This design was run with a modified .lib file in place of the original IHP SG13G2 PDK's. Gate delays, capacitances and power were changed (see the excerpt below), so these are not the results of the original IHP SG13G2. The PDK's .lef, .gds and wire RC files are unchanged.

===== config.mk =====
export PLATFORM = ihp-sg13g2
export DESIGN_NAME = sonic_irq_doorbell
export DESIGN_NICKNAME = d
export VERILOG_FILES = /design/src/rtl/sonic_irq_doorbell.sv
export SDC_FILE = /design/constraint.sdc
export NUM_CORES = 1
export LEC_CHECK = 0
export ABC_AREA = 1
export BUFFER_PORTS_ARGS = -buffer_cell sg13g2_buf_2
export CORE_MARGIN = 24
export CORE_UTILIZATION = 52
export DETAILED_ROUTE_END_ITERATION = 8
export LIB_FILES = /design/modified/sg13g2_stdcell_typ_1p20V_25C.lib
export MAX_ROUTING_LAYER = Metal4
export PLACE_DENSITY = 0.78
export SLEW_MARGIN = 30
export SYNTH_ARGS = -nofsm -noshare
export SYNTH_HDL_FRONTEND = slang
export SYNTH_SLANG_ARGS = --single-unit
export TNS_END_PERCENT = 1

===== constraint.sdc =====
create_clock -name clk_in -period 2 [get_ports clk_in]
set_clock_uncertainty 0.1 [all_clocks]
set_input_delay 0.1 -clock clk_in [delete_from_list [all_inputs] [get_ports clk_in]]
set_output_delay 0.1 -clock clk_in [all_outputs]
set_load 0.05 [all_outputs]

===== src/rtl/sonic_irq_doorbell.sv =====
// Host doorbell receiver for the RX interrupt path: tracks ring occupancy from the
// host read pointer and DMA write pointer, and raises moderated one-at-a-time IRQs.
//
// state     | meaning
// ----------+-----------------------------------------------------------
// DISARMED  | host has not armed interrupts; no request issued
// ARMED     | waiting for ring occupancy to reach the threshold
// REQ       | irq_req held high until the generator acks
// HOLDOFF   | post-ack moderation gap, counting down before re-arming
module sonic_irq_doorbell #(
  parameter int USED_QWORDS_WIDTH = 16,
  parameter int HOLDOFF_WIDTH     = 16,
  parameter int DEF_HOLDOFF       = 256,
  parameter int DEF_THRESH        = 1
) (
  input  logic                         clk_in,
  input  logic                         reset,
  input  logic                         db_wrena,
  input  logic [7:0]                   db_addr,
  input  logic [31:0]                  db_wrdata,
  output logic [31:0]                  db_rddata,
  input  logic [USED_QWORDS_WIDTH-1:0] rx_ring_wptr,
  output logic [USED_QWORDS_WIDTH-1:0] rx_ring_rptr,
  output logic [USED_QWORDS_WIDTH-1:0] rx_used_qwords,
  output logic [USED_QWORDS_WIDTH-1:0] rx_free_qwords,
  output logic                         irq_req,
  input  logic                         irq_ack,
  output logic                         db_err
);

  localparam int W = USED_QWORDS_WIDTH;

  localparam logic [7:0] ADDR_RPTR      = 8'h00;
  localparam logic [7:0] ADDR_CTRL      = 8'h01;
  localparam logic [7:0] ADDR_THRESH    = 8'h02;
  localparam logic [7:0] ADDR_HOLDOFF   = 8'h03;
  localparam logic [7:0] ADDR_STATUS    = 8'h04;
  localparam logic [7:0] ADDR_USED      = 8'h05;
  localparam logic [7:0] ADDR_IRQ_COUNT = 8'h06;

  typedef enum logic [1:0] {
    ST_DISARMED = 2'd0,
    ST_ARMED    = 2'd1,
    ST_REQ      = 2'd2,
    ST_HOLDOFF  = 2'd3
  } state_t;

  state_t                   state_q;
  state_t                   state_d;

  logic [W-1:0]             rptr_q;
  logic [W-1:0]             used_q;
  logic [W-1:0]             free_q;
  logic                     err_q;
  logic                     arm_q;
  logic                     oneshot_q;
  logic [W-1:0]             thresh_q;
  logic [HOLDOFF_WIDTH-1:0] holdoff_q;
  logic [HOLDOFF_WIDTH-1:0] hold_cnt_q;
  logic [31:0]              irq_count_q;

  logic                     wr_rptr;
  logic                     wr_ctrl;
  logic                     wr_thresh;
  logic                     wr_holdoff;
  logic                     wr_status;
  logic [W-1:0]             new_rptr;
  logic [W-1:0]             adv;
  logic [W-1:0]             avail;
  logic                     overrun;
  logic                     ack_taken;
  logic [W-1:0]             thresh_eff;
  logic                     at_thresh;
  logic                     hold_done;
  logic                     unused_wrdata;

  // ---------------------------------------------------------------- decode
  assign wr_rptr    = db_wrena && (db_addr == ADDR_RPTR);
  assign wr_ctrl    = db_wrena && (db_addr == ADDR_CTRL);
  assign wr_thresh  = db_wrena && (db_addr == ADDR_THRESH);
  assign wr_holdoff = db_wrena && (db_addr == ADDR_HOLDOFF);
  assign wr_status  = db_wrena && (db_addr == ADDR_STATUS);

  assign unused_wrdata = ^db_wrdata;

  // A host write may consume at most what the DMA has produced so far.
  assign new_rptr = db_wrdata[W-1:0];
  assign adv      = new_rptr - rptr_q;
  assign avail    = rx_ring_wptr - rptr_q;
  assign overrun  = wr_rptr && (adv > avail);

  assign ack_taken  = (state_q == ST_REQ) && irq_ack;
  assign thresh_eff = (thresh_q == '0) ? W'(1) : thresh_q;
  assign at_thresh  = (used_q >= thresh_eff);
  assign hold_done  = (hold_cnt_q == '0);

  // ---------------------------------------------------------------- pointers
  always_ff @(posedge clk_in) begin
    if (reset) begin
      rptr_q <= '0;
      used_q <= '0;
      free_q <= '1;
    end else begin
      if (wr_rptr && !overrun) begin
        rptr_q <= new_rptr;
      end
      used_q <= rx_ring_wptr - rptr_q;
      free_q <= ~(rx_ring_wptr - rptr_q);
    end
  end

  // A fresh overrun wins over a same-cycle write-1-clear.
  always_ff @(posedge clk_in) begin
    if (reset) begin
      err_q <= 1'b0;
    end else if (overrun) begin
      err_q <= 1'b1;
    end else if (wr_status && db_wrdata[0]) begin
      err_q <= 1'b0;
    end
  end

  // ---------------------------------------------------------------- config regs
  always_ff @(posedge clk_in) begin
    if (reset) begin
      arm_q     <= 1'b0;
      oneshot_q <= 1'b0;
    end else begin
      if (wr_ctrl) begin
        arm_q     <= db_wrdata[0];
        oneshot_q <= db_wrdata[1];
      end
      if (ack_taken && oneshot_q) begin
        arm_q <= 1'b0;
      end
    end
  end

  always_ff @(posedge clk_in) begin
    if (reset) begin
      thresh_q  <= W'(DEF_THRESH);
      holdoff_q <= HOLDOFF_WIDTH'(DEF_HOLDOFF);
    end else begin
      if (wr_thresh) begin
        thresh_q <= db_wrdata[W-1:0];
      end
      if (wr_holdoff) begin
        holdoff_q <= db_wrdata[HOLDOFF_WIDTH-1:0];
      end
    end
  end

  // ---------------------------------------------------------------- holdoff timer
  always_ff @(posedge clk_in) begin
    if (reset) begin
      hold_cnt_q <= '0;
    end else if (ack_taken) begin
      hold_cnt_q <= holdoff_q;
    end else if ((state_q == ST_HOLDOFF) && !hold_done) begin
      hold_cnt_q <= hold_cnt_q - 1'b1;
    end
  end

  always_ff @(posedge clk_in) begin
    if (reset) begin
      irq_count_q <= '0;
    end else if (ack_taken) begin
      irq_count_q <= irq_count_q + 32'd1;
    end
  end

  // ---------------------------------------------------------------- FSM
  always_ff @(posedge clk_in) begin
    if (reset) begin
      state_q <= ST_DISARMED;
    end else begin
      state_q <= state_d;
    end
  end

  always_comb begin
    state_d = state_q;
    case (state_q)
      ST_DISARMED: begin
        if (arm_q) state_d = ST_ARMED;
      end
      ST_ARMED: begin
        if (!arm_q)         state_d = ST_DISARMED;
        else if (at_thresh) state_d = ST_REQ;
      end
      ST_REQ: begin
        if (irq_ack) state_d = ST_HOLDOFF;
      end
      ST_HOLDOFF: begin
        if (hold_done) state_d = arm_q ? ST_ARMED : ST_DISARMED;
      end
      default: state_d = ST_DISARMED;
    endcase
  end

  always_comb begin
    irq_req = 1'b0;
    if (state_q == ST_REQ) begin
      irq_req = 1'b1;
    end
  end

  // ---------------------------------------------------------------- readback
  always_ff @(posedge clk_in) begin
    if (reset) begin
      db_rddata <= '0;
    end else begin
      case (db_addr)
        ADDR_RPTR:      db_rddata <= 32'(rptr_q);
        ADDR_CTRL:      db_rddata <= {30'd0, oneshot_q, arm_q};
        ADDR_THRESH:    db_rddata <= 32'(thresh_q);
        ADDR_HOLDOFF:   db_rddata <= 32'(holdoff_q);
        ADDR_STATUS:    db_rddata <= {22'd0, state_q, 7'd0, err_q};
        ADDR_USED:      db_rddata <= 32'(used_q);
        ADDR_IRQ_COUNT: db_rddata <= irq_count_q;
        default:        db_rddata <= '0;
      endcase
    end
  end

  assign rx_ring_rptr   = rptr_q;
  assign rx_used_qwords = used_q;
  assign rx_free_qwords = free_q;
  assign db_err         = err_q;

endmodule


===== ihp-sg13g2_excerpts/config.mk =====
# From ihp-sg13g2/config.mk (excerpt)
# A value set with ?= is a default, which the design's own settings replace.
export DONT_USE_CELLS += \
sg13g2_lgcp_1 \
sg13g2_sighold \
sg13g2_slgcp_1 \
sg13g2_dfrbp_2
export MIN_ROUTING_LAYER    ?= Metal2
export MAX_ROUTING_LAYER    ?= Metal5

===== ihp-sg13g2_excerpts/tech.lef =====
# From ihp-sg13g2/lef/sg13g2_tech.lef (excerpt)
LAYER Metal1
  TYPE ROUTING ;
  DIRECTION HORIZONTAL ;
  PITCH 0.42 ;
  WIDTH 0.16 ;
END Metal1
LAYER Metal2
  TYPE ROUTING ;
  DIRECTION VERTICAL ;
  PITCH 0.48 ;
  WIDTH 0.20 ;
END Metal2
LAYER Metal3
  TYPE ROUTING ;
  DIRECTION HORIZONTAL ;
  PITCH 0.42 ;
  WIDTH 0.20 ;
END Metal3
LAYER Metal4
  TYPE ROUTING ;
  DIRECTION VERTICAL ;
  PITCH 0.48 ;
  WIDTH 0.20 ;
END Metal4
LAYER Metal5
  TYPE ROUTING ;
  DIRECTION HORIZONTAL ;
  PITCH 0.42 ;
  WIDTH 0.20 ;
END Metal5
# From ihp-sg13g2/lef/sg13g2_stdcell.lef (excerpt)
SITE CoreSite
  CLASS CORE ;
  SIZE 0.48 BY 3.78 ;
END CoreSite

===== ihp-sg13g2_excerpts/setRC.tcl =====
# From ihp-sg13g2/setRC.tcl (excerpt)
# kohm/um and pF/um, for estimates until the routed wires are extracted.
set_layer_rc -layer Metal2 -resistance 2.53519E-03 -capacitance 1.69121E-04
set_layer_rc -layer Metal3 -resistance 1.54329E-03 -capacitance 1.82832E-04
set_layer_rc -layer Metal4 -resistance 6.31424E-04 -capacitance 1.66454E-04
set_layer_rc -layer Metal5 -resistance 6.84051E-04 -capacitance 8.57431E-05
set_wire_rc -signal -resistance 2.07259E-03 -capacitance 1.73072E-04
set_wire_rc -clock -resistance 2.48603E-03 -capacitance 1.44812E-04

===== ihp-sg13g2_excerpts/modified/cells.lib =====
/* modified .lib (not the original values) */
/* An excerpt, not the whole library; the values are the modified ones that the flow read. Cells:
   for some kinds of gate, the type with the most total area after synthesis. Some cells of the
   worst setup path after synthesis are included. Some of that path's arcs have their delay table,
   with only the index points near the path's slews and loads. The other tables are samples, cut to
   their first index points. Everything else is left out. */
/* /design/modified/sg13g2_stdcell_typ_1p20V_25C.lib (modified) */
library (sg13g2_stdcell_typ_1p20V_25C) {
  delay_model : table_lookup;
  capacitive_load_unit (1,pf);
  leakage_power_unit : "1pW";
  time_unit : "1ns";
  voltage_unit : "1V";
  nom_voltage : 1.2;
  power_lut_template (POWER_7x7ds1) {
    variable_1 : input_transition_time;
    variable_2 : total_output_net_capacitance;
  }
  lu_table_template (TIMING_DELAY_7x7ds1) {
    variable_1 : input_net_transition;
    variable_2 : total_output_net_capacitance;
  }
  power_lut_template (passive_POWER_7x1ds1) {
    variable_1 : input_transition_time;
  }
  cell (sg13g2_a21oi_1) {
    area : 9.072;
    cell_leakage_power : 204.914;
    pin (Y) {
      direction : "output";
      function : "!((A1*A2)+B1)";
      max_capacitance : 0.3;
      timing () {
        related_pin : "A1";
        timing_sense : negative_unate;
        timing_type : combinational;
        cell_rise (TIMING_DELAY_7x7ds1) {
          index_1 ("0.0186, 0.0966, 0.174");
          index_2 ("0.001, 0.0234, 0.039");
          values ( \
            "0.0492557, 0.187638, 0.282173", \
            "0.0762802, 0.22172, 0.3167", \
            "0.0910734, 0.250375, 0.346563" \
          );
        }
      }
    }
    pin (A1) {
      direction : "input";
      capacitance : 0.00217002;
    }
    pin (A2) {
      direction : "input";
      capacitance : 0.00219563;
    }
    pin (B1) {
      direction : "input";
      capacitance : 0.00207237;
    }
  }
  cell (sg13g2_and2_2) {
    area : 10.8864;
    pin (X) {
      direction : "output";
      function : "(A*B)";
      max_capacitance : 0.6;
      timing () {
        related_pin : "A";
        timing_sense : positive_unate;
        timing_type : combinational;
        cell_rise (TIMING_DELAY_7x7ds1) {
          index_1 ("0.0186, 0.0966");
          index_2 ("0.001, 0.0468");
          values ( \
            "0.0476068, 0.0927461", \
            "0.0686964, 0.114324" \
          );
        }
      }
    }
    pin (A) {
      direction : "input";
      capacitance : 0.00253864;
    }
    pin (B) {
      direction : "input";
      capacitance : 0.00255322;
    }
  }
  cell (sg13g2_and3_1) {
    area : 12.7008;
    cell_leakage_power : 356.389;
    pin (X) {
      direction : "output";
      function : "(A*B*C)";
      max_capacitance : 0.3;
    }
    pin (A) {
      direction : "input";
      capacitance : 0.00253572;
    }
    pin (B) {
      direction : "input";
      capacitance : 0.00251441;
    }
    pin (C) {
      direction : "input";
      capacitance : 0.00252248;
    }
  }
  cell (sg13g2_buf_1) {
    area : 7.2576;
    cell_leakage_power : 215.118;
    pin (X) {
      direction : "output";
      function : "A";
      max_capacitance : 0.3;
      timing () {
        related_pin : "A";
        timing_sense : positive_unate;
        timing_type : combinational;
        cell_rise (TIMING_DELAY_7x7ds1) {
          index_1 ("0.0186, 0.0966, 0.174");
          index_2 ("0.001, 0.0234");
          values ( \
            "0.0392637, 0.0910989", \
            "0.0655497, 0.11789", \
            "0.0819925, 0.134915" \
          );
        }
      }
    }
    pin (A) {
      direction : "input";
      capacitance : 0.00228602;
    }
  }
  cell (sg13g2_dfrbpq_1) {
    area : 48.9888;
    cell_leakage_power : 944.455;
    pin (Q) {
      direction : "output";
      function : "IQ";
      max_capacitance : 0.3;
      timing () {
        related_pin : "CLK";
        timing_sense : non_unate;
        timing_type : rising_edge;
        cell_rise (TIMING_DELAY_7x7ds1) {
          index_1 ("0.0186, 0.0966");
          index_2 ("0.001, 0.0234");
          values ( \
            "0.129739, 0.183891", \
            "0.160923, 0.215553" \
          );
        }
      }
    }
    pin (CLK) {
      direction : "input";
      capacitance : 0.00199417;
      internal_power () {
        rise_power (passive_POWER_7x1ds1) {
          index_1 ("0.0186, 0.0966, 0.174");
          values ( \
            "0.0146922, 0.0141785, 0.0142136" \
          );
        }
      }
    }
    pin (D) {
      direction : "input";
      capacitance : 0.00102213;
    }
    pin (RESET_B) {
      direction : "input";
      capacitance : 0.0036624;
    }
    ff (IQ,IQN) {
      clear : "RESET_B'";
      clocked_on : "CLK";
      next_state : "D";
    }
  }
  cell (sg13g2_inv_1) {
    area : 5.4432;
    cell_leakage_power : 95.7649;
    pin (Y) {
      direction : "output";
      function : "!(A)";
      max_capacitance : 0.3;
    }
    pin (A) {
      direction : "input";
      capacitance : 0.00252336;
    }
  }
  cell (sg13g2_inv_4) {
    area : 10.8864;
    pin (Y) {
      direction : "output";
      function : "!(A)";
      max_capacitance : 1.2;
      timing () {
        related_pin : "A";
        timing_sense : negative_unate;
        timing_type : combinational;
        cell_fall (TIMING_DELAY_7x7ds1) {
          index_1 ("0.0186, 0.0966, 0.174, 0.3294");
          index_2 ("0.001, 0.0936");
          values ( \
            "0.0175658, 0.0778834", \
            "0.0345387, 0.127091", \
            "0.0431286, 0.163757", \
            "0.0538432, 0.218651" \
          );
        }
      }
    }
    pin (A) {
      direction : "input";
      capacitance : 0.00987457;
    }
  }
  cell (sg13g2_nand2_1) {
    area : 7.2576;
    cell_leakage_power : 107.244;
    pin (Y) {
      direction : "output";
      function : "!(A*B)";
      max_capacitance : 0.3;
      timing () {
        related_pin : "A";
        timing_sense : negative_unate;
        timing_type : combinational;
        cell_fall (TIMING_DELAY_7x7ds1) {
          index_1 ("0.0186, 0.0966");
          index_2 ("0.001, 0.0234, 0.039");
          values ( \
            "0.0292448, 0.120418, 0.182247", \
            "0.0513433, 0.160631, 0.223272" \
          );
        }
      }
      internal_power () {
        related_pin : "B";
        rise_power (POWER_7x7ds1) {
          index_1 ("0.0186, 0.0966");
          index_2 ("0.001, 0.0234, 0.039");
          values ( \
            "0.00174552, 0.00187754, 0.00185545", \
            "0.00160901, 0.00175573, 0.00176038" \
          );
        }
      }
    }
    pin (A) {
      direction : "input";
      capacitance : 0.00291479;
    }
    pin (B) {
      direction : "input";
      capacitance : 0.0030079;
    }
  }
  cell (sg13g2_nand2_2) {
    area : 10.8864;
    pin (Y) {
      direction : "output";
      function : "!(A*B)";
      max_capacitance : 0.6;
      timing () {
        related_pin : "A";
        timing_sense : negative_unate;
        timing_type : combinational;
        cell_fall (TIMING_DELAY_7x7ds1) {
          index_1 ("0.0186, 0.0966, 0.174");
          index_2 ("0.001, 0.0468, 0.078");
          values ( \
            "0.0269262, 0.124632, 0.189135", \
            "0.0472043, 0.164788, 0.230075", \
            "0.0586456, 0.199668, 0.26896" \
          );
        }
      }
    }
    pin (A) {
      direction : "input";
      capacitance : 0.00564754;
    }
    pin (B) {
      direction : "input";
      capacitance : 0.00577026;
    }
  }
  cell (sg13g2_nor2_1) {
    area : 7.2576;
    cell_leakage_power : 232.186;
    pin (Y) {
      direction : "output";
      function : "!(A+B)";
      max_capacitance : 0.3;
    }
    pin (A) {
      direction : "input";
      capacitance : 0.00294946;
    }
    pin (B) {
      direction : "input";
      capacitance : 0.00283149;
    }
  }
  cell (sg13g2_nor3_2) {
    area : 16.3296;
    pin (Y) {
      direction : "output";
      function : "!(A+B+C)";
      max_capacitance : 0.6;
      timing () {
        related_pin : "C";
        timing_sense : negative_unate;
        timing_type : combinational;
        cell_rise (TIMING_DELAY_7x7ds1) {
          index_1 ("0.0186, 0.0966, 0.174");
          index_2 ("0.001, 0.0468");
          values ( \
            "0.044446, 0.243385", \
            "0.0667463, 0.271525", \
            "0.0804395, 0.30091" \
          );
        }
      }
    }
    pin (A) {
      direction : "input";
      capacitance : 0.0055869;
    }
    pin (B) {
      direction : "input";
      capacitance : 0.00557925;
    }
    pin (C) {
      direction : "input";
      capacitance : 0.00540469;
    }
  }
  cell (sg13g2_o21ai_1) {
    area : 9.072;
    cell_leakage_power : 178.562;
    pin (Y) {
      direction : "output";
      function : "!((A1+A2)*B1)";
      max_capacitance : 0.3;
      timing () {
        related_pin : "A1";
        timing_sense : negative_unate;
        timing_type : combinational;
        cell_rise (TIMING_DELAY_7x7ds1) {
          index_1 ("0.0186, 0.0966, 0.174");
          index_2 ("0.001, 0.0234");
          values ( \
            "0.0494627, 0.165484", \
            "0.0705577, 0.189464", \
            "0.0842742, 0.209986" \
          );
        }
      }
      internal_power () {
        related_pin : "B1";
        rise_power (POWER_7x7ds1) {
          index_1 ("0.0186, 0.0966");
          index_2 ("0.001, 0.0234");
          values ( \
            "0.00222672, 0.00290197", \
            "0.00202507, 0.00259164" \
          );
        }
      }
    }
    pin (A1) {
      direction : "input";
      capacitance : 0.00229265;
    }
    pin (A2) {
      direction : "input";
      capacitance : 0.00227161;
    }
    pin (B1) {
      direction : "input";
      capacitance : 0.00218255;
    }
  }
  cell (sg13g2_or3_1) {
    area : 12.7008;
    cell_leakage_power : 199.954;
    pin (X) {
      direction : "output";
      function : "(A+B+C)";
      max_capacitance : 0.3;
      timing () {
        related_pin : "A";
        timing_sense : positive_unate;
        timing_type : combinational;
        cell_rise (TIMING_DELAY_7x7ds1) {
          index_1 ("0.0186, 0.0966, 0.174");
          index_2 ("0.001, 0.0234, 0.039");
          values ( \
            "0.0426072, 0.08725, 0.116099", \
            "0.0695917, 0.114495, 0.143317", \
            "0.0879377, 0.133562, 0.162359" \
          );
        }
      }
    }
    pin (A) {
      direction : "input";
      capacitance : 0.00236075;
    }
    pin (B) {
      direction : "input";
      capacitance : 0.00230014;
    }
    pin (C) {
      direction : "input";
      capacitance : 0.0021868;
    }
  }
  cell (sg13g2_tiehi) {
    area : 7.2576;
    cell_leakage_power : 104.519;
    pin (L_HI) {
      direction : "output";
      function : "1";
    }
  }
  cell (sg13g2_xnor2_1) {
    area : 14.5152;
    cell_leakage_power : 551.191;
    pin (Y) {
      direction : "output";
      function : "!(A^B)";
      max_capacitance : 0.3;
      timing () {
        related_pin : "A";
        timing_sense : non_unate;
        timing_type : combinational;
        cell_rise (TIMING_DELAY_7x7ds1) {
          index_1 ("0.0186, 0.0966");
          index_2 ("0.001, 0.0234, 0.039");
          values ( \
            "0.0592917, 0.203192, 0.301218", \
            "0.0893122, 0.238255, 0.336678" \
          );
        }
      }
    }
    pin (A) {
      direction : "input";
      capacitance : 0.0037666;
    }
    pin (B) {
      direction : "input";
      capacitance : 0.00340917;
    }
  }
}

# results with the modified .lib
== The excerpt's cells in the synthesized netlist ==
{| class="wikitable"
|+ Instances and area
! library cell !! count !! area (um^2)
|-
| dfrbpq_1 || 165 || 8083.2
|-
| o21ai_1 || 126 || 1143.1
|-
| nand2_1 || 128 || 929.0
|-
| nor2_1 || 124 || 899.9
|-
| inv_1 || 155 || 843.7
|-
| xnor2_1 || 40 || 580.6
|-
| a21oi_1 || 60 || 544.3
|-
| and3_1 || 35 || 444.5
|-
| buf_1 || 39 || 283.0
|-
| and2_2 || 22 || 239.5
|-
| or3_1 || 17 || 215.9
|-
| nor3_2 || 2 || 32.7
|-
| inv_4 || 1 || 10.9
|-
| nand2_2 || 1 || 10.9
|-
| tiehi || 1 || 7.3
|-
| other types (16) || 216 || 2268.7
|-
| all cells || 1132 || 16537.1
|}

== Cell delays on the worst setup path before layout ==
No wires, ideal clock.

* Path type: register to register
* Launch clock arrival: 0.0000 ns

{| class="wikitable"
|+ Arcs
! library cell !! pins !! edge in and out !! input transition (ns) !! fanout !! load (pF) !! cell delay (ns)
|-
| dfrbpq_1 || CLK -> Q || rise -> rise || 0.0000 || 6 || 0.0188 || 0.1653
|-
| nand2_2 || A -> Y || rise -> fall || 0.0710 || 2 || 0.0075 || 0.0562
|-
| nor2_2 || B -> Y || fall -> rise || 0.0425 || 8 || 0.0292 || 0.1217
|-
| inv_4 || A -> Y || rise -> fall || 0.1325 || 7 || 0.0189 || 0.0590
|-
| nor3_2 || C -> Y || fall -> rise || 0.0419 || 3 || 0.0084 || 0.0834
|-
| and2_1 || A -> X || rise -> rise || 0.0877 || 3 || 0.0084 || 0.0683
|-
| and2_2 || A -> X || rise -> rise || 0.0284 || 3 || 0.0084 || 0.0575
|-
| and2_2 || A -> X || rise -> rise || 0.0212 || 3 || 0.0084 || 0.0556
|-
| and2_2 || A -> X || rise -> rise || 0.0212 || 3 || 0.0084 || 0.0556
|-
| and2_2 || A -> X || rise -> rise || 0.0212 || 3 || 0.0084 || 0.0556
|-
| and2_2 || A -> X || rise -> rise || 0.0212 || 3 || 0.0084 || 0.0556
|-
| and2_2 || A -> X || rise -> rise || 0.0212 || 3 || 0.0084 || 0.0556
|-
| (+7 left out) || n/a || n/a || n/a || n/a || n/a || n/a
|-
| and2_2 || A -> X || rise -> rise || 0.0212 || 3 || 0.0084 || 0.0556
|-
| and2_2 || A -> X || rise -> rise || 0.0211 || 3 || 0.0084 || 0.0555
|-
| and2_2 || A -> X || rise -> rise || 0.0211 || 3 || 0.0084 || 0.0555
|-
| and2_2 || A -> X || rise -> rise || 0.0212 || 3 || 0.0084 || 0.0556
|-
| and2_2 || A -> X || rise -> rise || 0.0212 || 3 || 0.0084 || 0.0556
|-
| and2_2 || A -> X || rise -> rise || 0.0212 || 3 || 0.0084 || 0.0556
|-
| and2_2 || A -> X || rise -> rise || 0.0212 || 3 || 0.0084 || 0.0556
|-
| and2_2 || A -> X || rise -> rise || 0.0212 || 3 || 0.0084 || 0.0556
|-
| and2_2 || A -> X || rise -> rise || 0.0212 || 4 || 0.0113 || 0.0585
|-
| and2_1 || A -> X || rise -> rise || 0.0244 || 2 || 0.0085 || 0.0533
|-
| nand2_1 || A -> Y || rise -> fall || 0.0281 || 1 || 0.0025 || 0.0384
|-
| and3_1 || A -> X || fall -> fall || 0.0292 || 1 || 0.0010 || 0.0378
|}

* Arrival time: 1.9106 ns
* Data required time: 1.8052 ns
* Path slack: -0.1054 ns

# results with the modified .lib
==> flow_metrics.tcl <==
set metrics [dict create \
    run_status "complete, but fails checks" \
    failed_checks "fanout limit, setup timing" \
    timing.max_cap.violations 0 \
    drt-vias-per-instance 5.51 \
    finalNetCount 1661 \
    cp_top_family "compound AO/OA/AOI/OAI gates" \
    timing.final.ws_setup_ns -0.125 \
    nWellTaps 0 \
    routed_wire_length_on_metal4_um 2170 \
    floorplan.die_area_um2 51200 \
    drt_first_iter_violations 663 \
    most_numerous_cell_in_the_yosys_netlist "sg13g2_dfrbpq_1" \
    unrepaired_setup_endpoints_after_global_routing "yes" \
    critical_path.most_common_cell "sg13g2_o21ai_1" \
    metal2Wirelength_um 20000 \
    synth-warning-count 1 \
    worstPathBufferInverterCount 5 \
    power_frac_seq 0.550 \
    clk_latency_ns 0.28 \
    seq_area_frac_synth 0.489 \
    path_clk_slew_ns 0.02 \
    core.rowCount 46 \
    critical-path-slowest-cell "sg13g2_dfrbpq_2" \
    crit_path_end_kind "flop" \
    grt_start_max_net_pins 17 \
    max_fanout_violation_count 1 \
    yosys.cell_types.count 31 \
    cts-root-to-sink-buffers 3 \
    fin_crit_ns 2.13 \
    p_sw_uw 1370 \
    cts-buffers-inserted 49 \
    wire_length_of_the_first_global_routing_pass_um 57100 \
    leakage_uw 1.32 \
    vdd_drop_max_v 0.0141 \
    initial_cell_density_of_the_core 0.534 \
    gp_routability_congestion 0.653 \
    required_time_of_the_worst_setup_path_ns 2.09 \
    post-synth-top-area-cell "sg13g2_dfrbpq_1" \
    numPortBuffers 125 \
    ioPinCount 142 \
    synth_seq_cells 165 \
    instances_no_fill 1604 \
    place_inst 1516 \
    worst_hold_startpoint "db_addr[1]" \
    first_global_vias 8628 \
    min_delay_path_depth 5 \
    cell_area_power_density_nw_per_um2 503 \
    cts_max_level 5 \
    worst-slew-pin-transition_ns 0.327 \
    netSwitchingFraction 0.125 \
    die-width_um 226 \
    register_to_register_path_setup_slack_ns -0.13 \
    part_of_the_power_in_the_clock_network 0.391 \
    areaGrowthSynthToFinish_pct 31.6 \
    report.final.slew_viol_count 0 \
    synthCells 1132 \
    drt_pass1_iterations 4 \
    slew_headroom 0.870 \
    rr_endpoint "rx_ring_rptr[3]" \
    min_path_type "in -> reg" \
    critPathArrivalTime_ns 2.21 \
    via_count 8846 \
    detail_route.wl_per_cell_um 23.2 \
    top_layer "Metal4" \
    startpoint_type "flop" \
    synth_area_um2 16500 \
    n_fill_cell 1496 \
    detailed_place.area_um2 19600 \
    coreArea_um2 31000 \
    postSynthAreaPerCell_um2 14.6 \
    layout-drive-gt1-share 0.157 \
    worst-path-stages 27 \
    worst_r2r_startpoint "rx_ring_rptr[1]" \
    timing.critical_path.slowest_cell_delay_ns 0.16 \
    post-route-cell-area_um2 21800 \
    grtUsageTotal 0.132 \
    power_frac_comb 0.060 \
    drt_drc_violations_left 0 \
    initial_antenna_violation_count 0 \
    clk_root_buffer_cell "sg13g2_buf_8" \
    place_worst_setup_slack_ns -0.144 \
    biggest_fanout_along_the_worst_timing_path 7 \
    synth.top_cells.by_area "sg13g2_dfrbpq_1 (49%), sg13g2_o21ai_1 (6.9%), sg13g2_nand2_1 (5.6%)" \
    setup_violations 19 \
    wire_length_after_detailed_routing_um 37100 \
    die_y_um 226 \
    cts.sinks 165 \
    antenna_cells_inserted 0 \
    p_int_uw 9570 \
    hpwlAfterDp_um 29400 \
    fin_crit_sh 1.06 \
    yosysTopAreaCellShare 0.489 \
    min_delay_worst_endpoint "db_err" \
    cts_tree "done" \
    hold_viol 0 \
    post_detailed_route_count_of_antenna_violating_nets 0 \
    route.metal3.wl_um 15000 \
    rr_worst_depth 27 \
    fmax_mhz 471 \
    synth_top_flop_cell "sg13g2_dfrbpq_1" \
    grt_overflow 0 \
    synthTopCellsByCount "sg13g2_dfrbpq_1 (165), sg13g2_inv_1 (155), sg13g2_nand2_1 (128), sg13g2_o21ai_1 (126), sg13g2_nor2_1 (124)" \
    worstSetupPathType "reg -> reg" \
]
how the worst max path moves through the flow:
stage                          startpoint              end  slack, ns
after floorplan                state_q[1]  irq_count_q[26]      -0.11
after global placement    rx_ring_rptr[1]  rx_ring_rptr[8]      -0.04
after detailed placement  rx_ring_rptr[1]           db_err      -0.14
after CTS                 rx_ring_rptr[1]           db_err      -0.12
after global routing      rx_ring_rptr[1]           db_err      -0.27
final                     rx_ring_rptr[1]  rx_ring_rptr[3]      -0.13
through the flow:
step	utilization	hold WS, ns	power [µW]	TNS, ns
global placement	0.634	0.146	6630	-0.495
detailed placement	0.634	0.151	6650	-2.75
global route	0.703	0.0275	11200	-5.22
CTS	0.697	0.0142	10900	-1.97
floorplan	-	0.0906	6390	-0.467
finish	0.703	0.0284	10900	-1.96
area by class of cell:
cell class,count,area [µm²],area share
sequential,165,8090,0.372
multi-input combinational,765,7370,0.339
timing repair buffer,299,2700,0.124
clock buffer,54,1540,0.0708
tie,165,1200,0.0550
inverter,156,864,0.0397
flip-flops by register name, indices dropped and copies added, names as in the netlist, 2 cells and up:
name            count
db_rddata          32
irq_count_q        32
hold_cnt_q         16
holdoff_q          16
rx_free_qwords     16
rx_ring_rptr       16
rx_used_qwords     16
thresh_q           16
state_q             2
power groups by stage:
| stage | clock, µW | sequential (µW) | combinational [µW] |
|---|---|---|---|
| 6_report | 4270 | 6020 | 652 |
| 5_1_grt | 4460 | 6020 | 711 |
| 3_3_place_gp | 0 | 6050 | 583 |
| 3_5_place_dp | 0 | 6050 | 595 |
| 2_1_floorplan | 0 | 6110 | 279 |
| 4_1_cts | 4300 | 6010 | 635 |
metal layers:
metal   up-vias  track usage
Metal5        -            -
Metal4        0      0.00495
Metal3      349        0.142
Metal2     3834        0.247
Metal1     4663            -
cell usage in the layout (no fill, tap or decap), types with 23 or more instances in the layout:
cell type	synthesis	layout
sg13g2_a22oi_1	30	30
sg13g2_o21ai_1	126	126
sg13g2_xnor2_1	40	40
sg13g2_inv_1	155	152
sg13g2_and2_2	22	23
sg13g2_nand2_1	128	118
sg13g2_a221oi_1	32	32
sg13g2_nor3_1	45	43
sg13g2_a21oi_1	60	58
sg13g2_and3_1	35	35
sg13g2_dfrbpq_1	165	163
sg13g2_and2_1	36	35
sg13g2_buf_1	39	146
sg13g2_tiehi	1	165
sg13g2_nor2_1	124	108
sg13g2_buf_8	0	38
sg13g2_buf_2	5	129
timing repair:
item	in CTS	in global routing
endpoints found under the hold margin	56	0
cloned	0	0
pin swaps	8	27
hold buffers	20	0
setup buffers	8	8
resized for setup	9	31
endpoints found under the setup margin	38	44
logic make-up after synthesis:
logic type             share of synthesized area
buffers and inverters                     0.0724
XOR/XNOR                                  0.0421
other                                   0.000439
flip-flops                                 0.489
AND/OR/NAND/NOR                            0.246
AO/OA/AOI/OAI                              0.151
worst register-to-register path, stage by stage (launching register included):
cell,delay [ns]
sg13g2_dfrbpq_2,0.16
sg13g2_inv_4,0.04
sg13g2_buf_8,0.06
sg13g2_nor2_2,0.06
sg13g2_o21ai_1,0.06
sg13g2_and2_2,0.06
sg13g2_o21ai_1,0.10
sg13g2_and3_1,0.09
sg13g2_o21ai_1,0.05
sg13g2_and3_1,0.06
sg13g2_o21ai_1,0.14
sg13g2_buf_1,0.09
sg13g2_nand2_2,0.05
sg13g2_o21ai_1,0.11
sg13g2_nand2_1,0.07
sg13g2_and2_1,0.04
sg13g2_o21ai_1,0.03
sg13g2_o21ai_1,0.05
sg13g2_and2_1,0.04
sg13g2_o21ai_1,0.08
sg13g2_and2_1,0.06
sg13g2_o21ai_1,0.04
sg13g2_and2_1,0.04
sg13g2_o21ai_1,0.09
sg13g2_buf_8,0.09
sg13g2_buf_4,0.08
sg13g2_or3_1,0.05
sg13g2_and3_1,0.06
No activity file was read; power rests on OpenSTA's default activity.
